### src/rtl/lift_hall_pkg.sv
// Shared constants and helpers for the lift motor Hall feedback decoder.
// Optional feature macro used by this slice: LIFT_HALL_IRQ_EN.
package lift_hall_pkg;

  // Register indices relative to ADDR_BASE
  localparam logic [1:0] REG_POS    = 2'd0;
  localparam logic [1:0] REG_PERIOD = 2'd1;
  localparam logic [1:0] REG_STATUS = 2'd2;
  localparam logic [1:0] REG_CTRL   = 2'd3;

  // Fault codes reported in the status register
  localparam logic [1:0] FLT_NONE    = 2'b00;
  localparam logic [1:0] FLT_INVALID = 2'b01;
  localparam logic [1:0] FLT_SEQ     = 2'b10;

  localparam logic [2:0] SECTOR_NONE = 3'd0;

  // Hall code {C,B,A} to commutation sector; 000 and 111 map to 0 (invalid)
  function automatic logic [2:0] hall_to_sector(input logic [2:0] code);
    logic [2:0] sec;
    case (code)
      3'b001:  sec = 3'd1;
      3'b011:  sec = 3'd2;
      3'b010:  sec = 3'd3;
      3'b110:  sec = 3'd4;
      3'b100:  sec = 3'd5;
      3'b101:  sec = 3'd6;
      default: sec = 3'd0;
    endcase
    return sec;
  endfunction

  // Sector reached by one forward step (6 wraps to 1)
  function automatic logic [2:0] sector_next(input logic [2:0] sec);
    return (sec == 3'd6) ? 3'd1 : (sec + 3'd1);
  endfunction

  // Sector reached by one reverse step (1 wraps to 6)
  function automatic logic [2:0] sector_prev(input logic [2:0] sec);
    return (sec == 3'd1) ? 3'd6 : (sec - 3'd1);
  endfunction

endpackage

### src/rtl/lift_hall_decoder_filter.sv
// Hall input conditioning: two-flop synchronizer followed by a stability
// filter that only accepts a code after FILT_LEN identical samples.
// accept_o pulses for one cycle whenever code_o takes a new value.
module hall_sync_filter #(
  parameter int unsigned FILT_LEN = 4
) (
  input  logic       clk_i,
  input  logic       rst_i,
  input  logic [2:0] hall_i,
  input  logic       filter_en_i,
  output logic [2:0] code_o,
  output logic       accept_o
);

  localparam logic [3:0] FILT_LEN_C = 4'(FILT_LEN);

  logic [2:0] sync1_q, sync2_q;
  logic [2:0] cand_q, cand_d;
  logic [2:0] code_q, code_d;
  logic [3:0] run_q, run_d;
  logic       accept_q, accept_d;

  // Bring the asynchronous Hall pins into the clock domain.
  always_ff @(posedge clk_i) begin
    if (rst_i) begin
      sync1_q <= 3'b000;
      sync2_q <= 3'b000;
    end else begin
      sync1_q <= hall_i;
      sync2_q <= sync1_q;
    end
  end

  // Count identical consecutive samples and decide when a new code is accepted.
  always_comb begin
    cand_d   = sync2_q;
    run_d    = run_q;
    code_d   = code_q;
    accept_d = 1'b0;
    if (sync2_q == cand_q) begin
      if (run_q < FILT_LEN_C) begin
        run_d = run_q + 4'd1;
      end else begin
        run_d = run_q;
      end
    end else begin
      run_d = 4'd1;
    end
    if (filter_en_i) begin
      if ((run_d >= FILT_LEN_C) && (sync2_q != code_q)) begin
        code_d   = sync2_q;
        accept_d = 1'b1;
      end else begin
        code_d   = code_q;
        accept_d = 1'b0;
      end
    end else begin
      if (sync2_q != code_q) begin
        code_d   = sync2_q;
        accept_d = 1'b1;
      end else begin
        code_d   = code_q;
        accept_d = 1'b0;
      end
    end
  end

  // Filter state and registered outputs.
  always_ff @(posedge clk_i) begin
    if (rst_i) begin
      cand_q   <= 3'b000;
      run_q    <= 4'd0;
      code_q   <= 3'b000;
      accept_q <= 1'b0;
    end else begin
      cand_q   <= cand_d;
      run_q    <= run_d;
      code_q   <= code_d;
      accept_q <= accept_d;
    end
  end

  assign code_o   = code_q;
  assign accept_o = accept_q;

endmodule

### src/rtl/lift_hall_decoder.sv
// Lift motor Hall feedback: sector decode, direction, signed position,
// step period, stall and fault tracking, with an OPB register window.
// Optional macro LIFT_HALL_IRQ_EN adds the HALL_IRQ output and status bit 31.
module lift_hall_decoder
  import lift_hall_pkg::*;
#(
  parameter int unsigned FILT_LEN  = 4,
  parameter logic [31:0] STALL_MAX = 32'h00FF_FFFF,
  parameter logic [2:0]  ADDR_BASE = 3'h4
) (
  input  logic        OPB_CLK,
  input  logic        OPB_RST,
  input  logic [2:0]  HALL_IN,
  input  logic [31:0] LIFT_ADDR,
  input  logic [31:0] LIFT_MOT_DI,
  input  logic        LIFT_MOT_WE,
  input  logic        LIFT_MOT_RE,
  output logic [31:0] HALL_DO,
  output logic [2:0]  HALL_SECTOR,
  output logic        HALL_DIR,
  output logic        HALL_FAULT
`ifdef LIFT_HALL_IRQ_EN
  ,
  output logic        HALL_IRQ
`endif
);

  logic [2:0]  filt_code_s;
  logic        filt_acc_s;
  logic [2:0]  new_sec_s;
  logic        inv_s, evt_s, load_s, fwd_s, rev_s, seq_s;
  logic [2:0]  idx_s;
  logic [1:0]  reg_idx_s;
  logic        sel_s, ctrl_wr_s, clr_pos_s, clr_flt_s;
  logic [31:0] status_s;
  logic        unused_bits_s;

  logic [2:0]  sector_q, sector_d;
  logic        dir_q, dir_d;
  logic [31:0] pos_q, pos_d;
  logic        fault_q, fault_d;
  logic [1:0]  fcode_q, fcode_d;
  logic [7:0]  serr_q, serr_d, serr_base_s;
  logic [31:0] per_cnt_q, per_cnt_d;
  logic [31:0] period_q, period_d;
  logic        stall_q, stall_d;
  logic        filter_en_q, filter_en_d;

  hall_sync_filter #(
    .FILT_LEN (FILT_LEN)
  ) u_filter (
    .clk_i       (OPB_CLK),
    .rst_i       (OPB_RST),
    .hall_i      (HALL_IN),
    .filter_en_i (filter_en_q),
    .code_o      (filt_code_s),
    .accept_o    (filt_acc_s)
  );

  // Address window: only the low three address bits are decoded.
  assign idx_s     = LIFT_ADDR[2:0] - ADDR_BASE;
  assign sel_s     = ~idx_s[2];
  assign reg_idx_s = idx_s[1:0];
  assign ctrl_wr_s = LIFT_MOT_WE & sel_s & (reg_idx_s == REG_CTRL);
  assign clr_pos_s = ctrl_wr_s & LIFT_MOT_DI[0];
  assign clr_flt_s = ctrl_wr_s & LIFT_MOT_DI[1];
  assign unused_bits_s = ^{LIFT_ADDR[31:3], LIFT_MOT_DI[31:3]};

  // Classify each accepted code: invalid, first load, forward, reverse or skip.
  assign new_sec_s = hall_to_sector(filt_code_s);
  assign inv_s  = filt_acc_s & (new_sec_s == SECTOR_NONE);
  assign evt_s  = filt_acc_s & (new_sec_s != SECTOR_NONE) & (new_sec_s != sector_q);
  assign load_s = evt_s & (sector_q == SECTOR_NONE);
  assign fwd_s  = evt_s & ~load_s & (new_sec_s == sector_next(sector_q));
  assign rev_s  = evt_s & ~load_s & (new_sec_s == sector_prev(sector_q));
  assign seq_s  = evt_s & ~load_s & ~fwd_s & ~rev_s;

  // Next-state for sector, direction, position, faults, period and stall.
  always_comb begin
    sector_d    = evt_s ? new_sec_s : sector_q;
    dir_d       = dir_q;
    pos_d       = pos_q;
    fault_d     = fault_q;
    fcode_d     = fcode_q;
    serr_base_s = serr_q;
    serr_d      = serr_q;
    per_cnt_d   = per_cnt_q;
    period_d    = period_q;
    stall_d     = stall_q;
    filter_en_d = ctrl_wr_s ? LIFT_MOT_DI[2] : filter_en_q;

    if (fwd_s) begin
      dir_d = 1'b1;
    end else if (rev_s) begin
      dir_d = 1'b0;
    end else begin
      dir_d = dir_q;
    end

    // A position clear beats a step landing in the same cycle.
    if (clr_pos_s) begin
      pos_d = 32'h0000_0000;
    end else if (fwd_s) begin
      pos_d = pos_q + 32'd1;
    end else if (rev_s) begin
      pos_d = pos_q - 32'd1;
    end else begin
      pos_d = pos_q;
    end

    // A newly detected fault survives a simultaneous fault clear.
    if (inv_s) begin
      fault_d = 1'b1;
      fcode_d = FLT_INVALID;
    end else if (seq_s) begin
      fault_d = 1'b1;
      fcode_d = FLT_SEQ;
    end else if (clr_flt_s) begin
      fault_d = 1'b0;
      fcode_d = FLT_NONE;
    end else begin
      fault_d = fault_q;
      fcode_d = fcode_q;
    end

    if (clr_flt_s) begin
      serr_base_s = 8'h00;
    end else begin
      serr_base_s = serr_q;
    end
    if (seq_s && (serr_base_s != 8'hFF)) begin
      serr_d = serr_base_s + 8'd1;
    end else begin
      serr_d = serr_base_s;
    end

    if (evt_s) begin
      per_cnt_d = 32'h0000_0000;
      period_d  = per_cnt_q + 32'd1;
    end else begin
      period_d = period_q;
      if (per_cnt_q < STALL_MAX) begin
        per_cnt_d = per_cnt_q + 32'd1;
      end else begin
        per_cnt_d = per_cnt_q;
      end
    end

    if (fwd_s || rev_s) begin
      stall_d = 1'b0;
    end else if (per_cnt_d == STALL_MAX) begin
      stall_d = 1'b1;
    end else begin
      stall_d = stall_q;
    end
  end

  // Decoder state registers.
  always_ff @(posedge OPB_CLK) begin
    if (OPB_RST) begin
      sector_q    <= SECTOR_NONE;
      dir_q       <= 1'b0;
      pos_q       <= 32'h0000_0000;
      fault_q     <= 1'b0;
      fcode_q     <= FLT_NONE;
      serr_q      <= 8'h00;
      per_cnt_q   <= 32'h0000_0000;
      period_q    <= 32'h0000_0000;
      stall_q     <= 1'b0;
      filter_en_q <= 1'b1;
    end else begin
      sector_q    <= sector_d;
      dir_q       <= dir_d;
      pos_q       <= pos_d;
      fault_q     <= fault_d;
      fcode_q     <= fcode_d;
      serr_q      <= serr_d;
      per_cnt_q   <= per_cnt_d;
      period_q    <= period_d;
      stall_q     <= stall_d;
      filter_en_q <= filter_en_d;
    end
  end

`ifdef LIFT_HALL_IRQ_EN
  logic irq_q, irq_d, fault_dly_q, stall_dly_q;

  // Interrupt level: set on a rising fault or stall, cleared by a fault clear.
  always_comb begin
    if ((fault_q && !fault_dly_q) || (stall_q && !stall_dly_q)) begin
      irq_d = 1'b1;
    end else if (clr_flt_s) begin
      irq_d = 1'b0;
    end else begin
      irq_d = irq_q;
    end
  end

  // Interrupt register and edge-detect history.
  always_ff @(posedge OPB_CLK) begin
    if (OPB_RST) begin
      irq_q       <= 1'b0;
      fault_dly_q <= 1'b0;
      stall_dly_q <= 1'b0;
    end else begin
      irq_q       <= irq_d;
      fault_dly_q <= fault_q;
      stall_dly_q <= stall_q;
    end
  end

  assign HALL_IRQ = irq_q;
  assign status_s = {irq_q, 15'h0000, serr_q, 1'b0, fcode_q, stall_q, dir_q, sector_q};
`else
  assign status_s = {16'h0000, serr_q, 1'b0, fcode_q, stall_q, dir_q, sector_q};
`endif

  // Read mux: combinational, zero unless a mapped register is being read.
  always_comb begin
    HALL_DO = 32'h0000_0000;
    if (LIFT_MOT_RE && sel_s) begin
      case (reg_idx_s)
        REG_POS:    HALL_DO = pos_q;
        REG_PERIOD: HALL_DO = period_q;
        REG_STATUS: HALL_DO = status_s;
        REG_CTRL:   HALL_DO = {31'h0000_0000, filter_en_q};
        default:    HALL_DO = 32'h0000_0000;
      endcase
    end else begin
      HALL_DO = 32'h0000_0000;
    end
  end

  assign HALL_SECTOR = sector_q;
  assign HALL_DIR    = dir_q;
  assign HALL_FAULT  = fault_q;

endmodule

### config.mk
export PLATFORM = asap7
export DESIGN_NAME = lift_hall_decoder
export DESIGN_NICKNAME = d
export VERILOG_FILES = /design/src/rtl/lift_hall_pkg.sv /design/src/rtl/lift_hall_decoder_filter.sv /design/src/rtl/lift_hall_decoder.sv
export SDC_FILE = /design/constraint.sdc
export NUM_CORES = 1
export LEC_CHECK = 0
export BUFFER_PORTS_ARGS = -buffer_cell BUFx2_ASAP7_75t_R
export CAP_MARGIN = 5
export CORE_ASPECT_RATIO = 0.75
export CORE_MARGIN = 2
export CORE_UTILIZATION = 40
export CORNER = WC
export DETAILED_ROUTE_END_ITERATION = 8
export PLACE_DENSITY = 0.66
export SLEW_MARGIN = 30
export SYNTH_ARGS = -nofsm -noshare
export SYNTH_HDL_FRONTEND = slang
export SYNTH_SLANG_ARGS = --single-unit
### constraint.sdc
# times in ps, capacitances in fF
create_clock -name OPB_CLK -period 970 [get_ports OPB_CLK]
set_clock_uncertainty 5 [all_clocks]
set_input_delay 97 -clock OPB_CLK [delete_from_list [all_inputs] [get_ports OPB_CLK]]
set_output_delay 97 -clock OPB_CLK [all_outputs]
set_load 5 [all_outputs]
==> results of run 1 <==
timing repair:
action	CTS	global route
setup buffers	0	0
setup endpoints to repair	0	2
endpoints found under the hold margin	3	2
hold buffers	3	1
gates resized for setup	0	1
worst reg2reg max path, delay by kind of cell (launching register included):
family / cells / stage delay, ps
flip-flops: 1 / 144
AND/OR/NAND/NOR: 8 / 369
AO/OA/AOI/OAI: 5 / 207
XOR/XNOR: 1 / 54
buffers and inverters: 3 / 116
adder cells (fa/ha/maj): 1 / 30
flip-flops by register name (all words and copies together) (netlist names):
name / flops
per_cnt_q: 32
period_q: 32
pos_q: 32
serr_q: 8
u_filter.run_q: 4
HALL_SECTOR: 3
u_filter.cand_d: 3
u_filter.cand_q: 3
u_filter.code_o: 3
u_filter.sync1_q: 3
fcode_q: 2
HALL_DIR: 1
HALL_FAULT: 1
filter_en_q: 1
stall_q: 1
u_filter.accept_o: 1
routing by layer:
metal / GRT usage (%) / vias up
M5: 1.245 / 0
M3: 11.70 / 543
M7: 0 / -
M4: 2.315 / 41
M1: - / 3690
M6: 0 / 0
M2: 18.47 / 5272
placed cells by master (no fill, tap or decap), types with 16 or more instances in the layout:
| cell type | count |
|---|---|
| AND2x2 | 75 |
| AND3x1 | 81 |
| AND4x1 | 31 |
| AO21x1 | 56 |
| AOI21x1 | 17 |
| BUFx10 | 19 |
| BUFx2 | 80 |
| DFFHQNx1 | 129 |
| INVx1 | 57 |
| NAND2x1 | 60 |
| NOR2x1 | 80 |
| OA211x2 | 45 |
| OA21x2 | 42 |
| OAI21x1 | 30 |
| OR2x2 | 25 |
| OR3x1 | 52 |
| OR4x1 | 16 |
| XNOR2x2 | 39 |
| XOR2x2 | 20 |
per-stage QoR:
| stage | total power [mW] | std cells | setup WS, ps |
|---|---|---|---|
| after floorplan | 0.1540 | 1065 | 4.728 |
| after global placement | 0.1562 | 1146 | 33.09 |
| after detailed placement | 0.1566 | 1149 | 24.50 |
| after CTS | 0.2932 | 1183 | 22.64 |
| after global routing | 0.2998 | 1188 | 9.993 |
| final | 0.2927 | 1188 | 35.60 |
cell families after synthesis:
| family | after synthesis |
|---|---|
| fa+ha+maj | 2 |
| xor+xnor | 60 |
| simple gates | 460 |
| buf+inv | 172 |
| flops | 130 |
| compound gates | 241 |
synth_stat cells, types with 2 or more instances:
master	number	area [um2]
NOR3x1	5	0.8019
XOR2x2	20	3.208
OA211x2	45	5.249
INVx1	61	2.668
OR3x1	52	4.549
AO32x1	13	1.516
OR2x2	25	2.187
OAI21x1	30	3.499
AND5x1	8	0.9331
OA31x2	4	0.8748
OR3x2	2	0.2041
AOI211x1	3	0.5249
AOI21x1	17	1.983
AO21x1	57	4.986
OR4x2	2	0.2333
NAND2x1	60	5.249
OR4x1	16	1.633
NAND2x2	2	0.2916
AO221x1	3	0.4374
OA21x2	42	4.287
AND2x2	75	6.561
NAND3x1	3	0.4811
OR5x1	11	1.283
NOR2x1	80	6.998
OAI22x1	15	2.187
DFFHQNx1	130	37.91
OR2x4	4	0.4666
AND3x1	82	7.173
AND4x1	31	3.164
XNOR2x2	39	6.255
BUFx6f	3	0.4374
OR5x2	2	0.2624
BUFx2	106	7.727
AOI22x1	5	0.7290
AO22x1	4	0.5249
power breakdown:
| group | switching, mW | internal, mW |
|---|---|---|
| clock | 0.0547 | 0.0849 |
| sequential | 0.00152 | 0.127 |
| combinational | 0.0130 | 0.00985 |
| total | 0.0692 | 0.221 |
worst max path at each step:
stage	start	end	slack (ps)	depth (start not counted)
6_report	u_filter.code_o[2]	pos_q[30]	36	18
5_1_grt	u_filter.code_o[2]	pos_q[26]	10	18
4_1_cts	u_filter.code_o[0]	pos_q[26]	23	18
3_5_place_dp	u_filter.code_o[0]	pos_q[26]	24	18
3_3_place_gp	u_filter.code_o[0]	pos_q[26]	33	18
2_1_floorplan	u_filter.code_o[1]	pos_q[30]	5	21
layout make-up:
class	instances	area (um2)	area share (%)
inverter	61	2.726	1.997
timing repair buffer	91	7.319	5.362
clock inverter	9	0.7727	0.5661
sequential	130	37.92	27.78
multi-input combinational	763	79.72	58.41
clock buffer	22	4.768	3.493
tap	112	3.266	2.393
==> out/summary.log, run 1 <==
qor: critical_path.arrival_time_at_the_worst_endpoint 1049 ps
qor: synth.synthAdderAreaFrac 0.2607%
qor: synth.synth_compound_gate_area_share 21.17%
qor: sta.report.final.hold_viol_count 0
qor: min_path.hp-class primary input to flop
qor: floorplan.floorplan.core_area 311.9 um2
qor: power_and_ir_drop.p_per_area 2144 nW/um2
qor: clocking.cts.clk_slew.worst_paths 24 ps
qor: floorplan.floorplan_die_area 482.5 um2
qor: critical_path.critical_path.slowest_cell DFFHQNx1
qor: route.m3WireLength 1215 um
qor: synth.ys_seq_area_share 29.47%
qor: power_and_ir_drop.worst_ir_drop_vdd 0.0008507 V
qor: clocking.max-clock-path-buffers 2
qor: sta.max_slew_margin 39.34%
qor: route.drc 0
qor: synth.synth_comb_area_leader simple AND/OR/NAND/NOR gates
qor: layout.antenna_cells_inserted 0
qor: placement.gp_weighted_congestion 0.5555
qor: layout.post_route_cells_drive_above_1_share 36.80%
qor: critical_path.r2r_cells 18
qor: global_route.grt_max_degree 50
qor: global_route.via_count_of_the_first_global_routing_pass 8,077
qor: clocking.cts_root_buf BUFx4
qor: global_route.grt_pass1_wl 4317 um
qor: synth.syn_nets 1,137
qor: synth.post_synth_instance_area 128.6 um2
qor: route.wire_per_inst 2.378 um
qor: power_and_ir_drop.cellLeakagePower 2109 nW
qor: route.vias_per_cell 8.035
qor: floorplan.ioPinCount 108
qor: clocking.cts-htree-levels 4
qor: clocking.cts.sinks 130
qor: critical_path.cpPeakStageDelay 144 ps
qor: route.dr_total_vias 9,546
qor: global_route.globalRouteOverflowTotal 0
qor: sta.finalMaxSlewViolations 0
qor: min_path.hold_path.startpoint HALL_IN[0]
qor: sta.layout_min_cycle_time 934.4 ps
qor: route.drt_first_iter_violations 243
qor: clocking.worst_skew_pair.late_latency 129 ps
qor: sta.setup-tns-final 0 ps
qor: critical_path.setup.worst_path.end_class flop
qor: critical_path.crit_buf_inv 3
qor: min_path.worstHoldPathCells 3
qor: synth.xor_xnor_share_of_the_synthesized_area 7.492%
qor: global_route.groute.usage.overall 6.879%
qor: route.detail-route-antenna-nets 0
qor: synth.asyncSetResetFlopFracSynth 0%
qor: route.detail_route.first_pass.iterations 4
qor: synth.synth_area_per_cell 0.1208 um2
qor: sta.setup_viol_count_final 0
qor: floorplan.starting_density_of_the_core 41.24%
qor: critical_path.cp.required 1084 ps
qor: sta.worst-slew-pin-transition 194.1 ps
qor: route.wirelength_m2 1273 um
qor: clocking.tritoncts_clock_tree built
qor: critical_path.reg2reg_to pos_q[30]
qor: route.routed.top_layer M5
qor: critical_path.timing.critical_path.cells BUFx2 > INVx1 > AND2x2 > OA31x2 > OA31x2 > AND3x2 > INVx2 > FAx1 > OR2x2 > OR4x1 > OR5x1 > AND4x1 > OR2x2 > OA22x2 > OA211x2 > AOI21x1 > XNOR2x2 > AND2x2
qor: route.route.final.wire_length 2825 um
qor: route.wl_m4 287 um
qor: synth.post_synth_inst_count 1,065
qor: sta.rsz0062_at_grt false
qor: synth.synthSimpleGateAreaFrac 33.02%
qor: floorplan.rows 56
qor: sta.hold-worst-slack 17.50 ps
qor: clocking.tritoncts.num_buffers 17
qor: layout.finalCoreUtilization 43.76%
qor: placement.io_buffers 49
qor: critical_path.r2r_slack 36 ps
qor: synth.synth_seq_cells 130
qor: critical_path.start_kind flop
qor: critical_path.worstReg2RegStart u_filter.code_o[2]
qor: placement.place_area 129.8 um2
qor: placement.dp_hpwl 2066 um
qor: layout.filler_cell_count_in_the_final_layout 1,539
qor: layout.syn2layout_area_growth 6.109%
qor: layout.finish.net_count 1,136
qor: layout.layout.cell_area.non_filler 136.5 um2
qor: critical_path.setup.worst_path.class flop to flop
qor: job.max_cap_viol_count 0
qor: floorplan.die-width 24.71 um
qor: critical_path.cell_family_with_most_cp_delay simple AND/OR/NAND/NOR gates
qor: sta.max_freq 1070 MHz
qor: min_path.worstHoldEndpoint u_filter.sync1_q[0]
qor: critical_path.critical_path.max_fanout 13
qor: synth.synth_warnings 1
qor: run_status.status finished, final reports clean
qor: sta.final_min_period_over_clock_period 96.33%
qor: floorplan.die_height 19.53 um
qor: synth.post_synth_num_cell_types 43
qor: synth.yosys_most_used_dff DFFHQNx1
No activity file was read; power rests on OpenSTA's default activity.
==> inputs of run 2 (changes only) <==
--- a/config.mk
+++ b/config.mk
@@ -6,13 +6,13 @@
 export NUM_CORES = 1
 export LEC_CHECK = 0
 export BUFFER_PORTS_ARGS = -buffer_cell BUFx2_ASAP7_75t_R
-export CAP_MARGIN = 5
 export CORE_ASPECT_RATIO = 0.75
 export CORE_MARGIN = 2
 export CORE_UTILIZATION = 40
 export CORNER = WC
 export DETAILED_ROUTE_END_ITERATION = 8
 export PLACE_DENSITY = 0.66
+export RECOVER_POWER = 50
 export SLEW_MARGIN = 30
 export SYNTH_ARGS = -nofsm -noshare
 export SYNTH_HDL_FRONTEND = slang
==> run 2 against run 1 <==
  * Flip-flop and latch count is the same
  * Cell count unchanged
  * First-iteration DRC count increased by 11%
  * Cell area is essentially flat
  * Non-clock buffer count stayed put
  * Critical path depth unchanged
  * Sequential power barely moved
==> out/summary.log, run 2 (synthesized netlist as in run 1, its figures left out) <==
qor: sta.max_slew_margin 13.50% [-26 points]
qor: clocking.tritoncts.num_buffers 17 [unchanged]
qor: placement.dp_hpwl 2066 um [unchanged]
qor: layout.mostFrequentLayoutCell DFFHQNx1
qor: clocking.cts-htree-levels 4 [unchanged]
qor: route.m3WireLength 1221 um [+0.49%]
qor: power_and_ir_drop.power_frac_comb 8.3% [about the same]
qor: layout.finish.net_count 1,136 [unchanged]
qor: layout.post_route_cells_drive_above_1_share 36.43% [-0.37 points]
qor: min_path.worstHoldPathCells 3 [unchanged]
qor: sta.setup_ws 35.59 ps [-0.01120 ps]
qor: clocking.cts_root_buf BUFx4
qor: critical_path.setup.worst_path.class flop to flop
qor: placement.io_buffers 49 [unchanged]
qor: route.wire_per_inst 2.386 um [+0.32%]
qor: floorplan.floorplan_die_area 482.5 um2 [unchanged]
qor: critical_path.critical_path.slowest_cell DFFHQNx1
qor: route.route.final.wire_length 2834 um [+0.32%]
qor: layout.biggestRegsByFlops per_cnt_q: 32 flops, period_q: 32 flops, pos_q: 32 flops
qor: job.max_cap_viol_count 0 [unchanged]
qor: run_status.status finished, final reports clean
qor: critical_path.cp.required 1085 ps [about the same]
qor: power_and_ir_drop.worst_ir_drop_vdd 0.0008528 V [+0.24%]
qor: power_and_ir_drop.power_frac_seq 43.9% [about the same]
qor: power_and_ir_drop.share_of_total_power_consumed_by_net_switching 23.71% [+0.060 points]
qor: route.wirelength_m2 1265 um [-0.63%]
qor: sta.finalMaxSlewViolations 0 [unchanged]
qor: route.dr_total_vias 9,534 [-0.13%]
qor: critical_path.r2r_cells 18 [unchanged]
qor: placement.gp_weighted_congestion 0.5555 [unchanged]
qor: power_and_ir_drop.cellLeakagePower 2104 nW [-0.22%]
qor: sta.setup-tns-final 0 ps [unchanged]
qor: placement.pre_cts_ws 24.50 ps [unchanged]
qor: layout.layout.cell_area.non_filler 136.4 um2 [about the same]
qor: clocking.cts.sinks 130 [unchanged]
qor: critical_path.start_kind flop
qor: placement.place_area 129.8 um2 [unchanged]
qor: clocking.cts.clk_slew.worst_paths 23 ps [about the same]
qor: critical_path.arrival_time_at_the_worst_endpoint 1049 ps [about the same]
qor: critical_path.cpPeakStageDelay 144 ps [about the same]
qor: sta.rsz0062_at_grt false
qor: floorplan.starting_density_of_the_core 41.24% [unchanged]
qor: global_route.via_count_of_the_first_global_routing_pass 8,077 [unchanged]
qor: critical_path.setup.worst_path.end_class flop
qor: min_path.hp-class primary input to flop
qor: floorplan.ioPinCount 108 [unchanged]
qor: route.vias_per_cell 8.025 [-0.13%]
qor: route.detail_route.first_pass.iterations 4 [unchanged]
qor: global_route.globalRouteOverflowTotal 0 [unchanged]
qor: sta.report.final.hold_viol_count 0 [unchanged]
qor: layout.syn2layout_area_growth 6.018% [about the same]
qor: critical_path.critical_path.max_fanout 13 [unchanged]
qor: global_route.grt_max_degree 50 [unchanged]
qor: floorplan.floorplan.core_area 311.9 um2 [unchanged]
qor: floorplan.die-width 24.71 um [unchanged]
qor: route.drc 0 [unchanged]
qor: critical_path.timing.critical_path.cells BUFx2 > INVx1 > AND2x2 > OA31x2 > OA31x2 > AND3x2 > INVx2 > FAx1 > OR2x2 > OR4x1 > OR5x1 > AND4x1 > OR2x2 > OA22x2 > OA211x2 > AOI21x1 > XNOR2x2 > AND2x2
qor: sta.worst-slew-pin-transition 276.8 ps [+82.71 ps]
qor: route.drt_first_iter_violations 269 [+11%]
qor: global_route.groute.usage.overall 6.879% [unchanged]
qor: power_and_ir_drop.p_per_area 2147 nW/um2 [+0.13%]
qor: route.wl_m4 298 um [+3.8%]
qor: power_and_ir_drop.p_int 0.2213 mW [about the same]
qor: sta.final_min_period_over_clock_period 96.33% [about the same]
qor: sta.layout_min_cycle_time 934.4 ps [+0.01120 ps]
qor: route.detail-route-antenna-nets 0 [unchanged]
qor: layout.finalCoreUtilization 43.73% [about the same]
qor: power_and_ir_drop.p_sw 0.06945 mW [+0.30%]
qor: layout.antenna_cells_inserted 0 [unchanged]
qor: power_and_ir_drop.power_frac_clock 47.8% [about the same]
qor: clocking.tritoncts_clock_tree built
qor: clocking.max-clock-path-buffers 2 [unchanged]
qor: floorplan.rows 56 [unchanged]
qor: layout.most-common-layout-cells 129 x DFFHQNx1, 84 x BUFx2, 81 x AND3x1, 80 x NOR2x1, 75 x AND2x2
qor: clocking.cts.repair_timing.setup_buffer_count 0 [unchanged]
qor: sta.max_freq 1070 MHz [about the same]
qor: clocking.worst_skew_pair.late_latency 129 ps [about the same]
qor: floorplan.die_height 19.53 um [unchanged]
qor: global_route.grt_pass1_wl 4317 um [unchanged]
qor: sta.setup_viol_count_final 0 [unchanged]
## run 2: final timing paths
check | from | end | slack, ps
worst max-delay path | u_filter.code_o[2] | pos_q[30] | 36
worst min-delay path | HALL_IN[0] | u_filter.sync1_q[0] | 17
worst max register to register | u_filter.code_o[2] | pos_q[30] | 36
worst min register to register | u_filter.sync1_q[1] | u_filter.cand_d[1] | 62
## run 2: stage by stage
step,instances,hold WS [ps],total power [mW]
2_1_floorplan,1065,66.70,0.1540
3_3_place_gp,1146,66.92,0.1562
3_5_place_dp,1149,67.26,0.1566
4_1_cts,1183,3.462,0.2932
5_1_grt,1188,8.657,0.2997
6_report,1188,17.30,0.2929
## run 2: layer usage
metal  track usage (%)  vias to the layer above  part of all wire, %
M7                   0                        -                    0
M1                   -                     3690                    -
M4               2.315                       41                   11
M3               11.70                      542                   43
M6                   0                        0                    0
M2               18.47                     5261                   45
M5               1.245                        0                  1.7
## run 2: critical path, delay by kind of cell, from the launching register on
family	cells	cell delay, ps
buffers and inverters	3	114
AOI/OAI and AO/OA	5	206
xor gates and xnor gates	1	54
and+or+nand+nor	8	368
DFF	1	144
adders and majority gates	1	29
## run 2: power by group through the flow
stage | clock, mW | sequential (mW) | combinational, mW
2_1_floorplan | 0 | 0.132 | 0.0220
3_3_place_gp | 0 | 0.133 | 0.0236
3_5_place_dp | 0 | 0.133 | 0.0240
4_1_cts | 0.141 | 0.128 | 0.0242
5_1_grt | 0.146 | 0.128 | 0.0256
6_report | 0.140 | 0.128 | 0.0244
## run 2: what timing repair did
action,CTS,global route
hold buffers,3,1
hold endpoints to repair,3,2
gates resized for setup,0,1
setup endpoints to repair,0,2
## run 2: area by class of cell
| type | count | area (um2) |
|---|---|---|
| fillers | 1546 | 175.5 |
| multi-input cells | 763 | 79.69 |
| well taps | 112 | 3.266 |
| clock inverters | 9 | 0.7727 |
| flip-flops and latches | 130 | 37.92 |
| clock buffers | 22 | 4.768 |
| inverters | 61 | 2.697 |
| repair buffers | 91 | 7.261 |
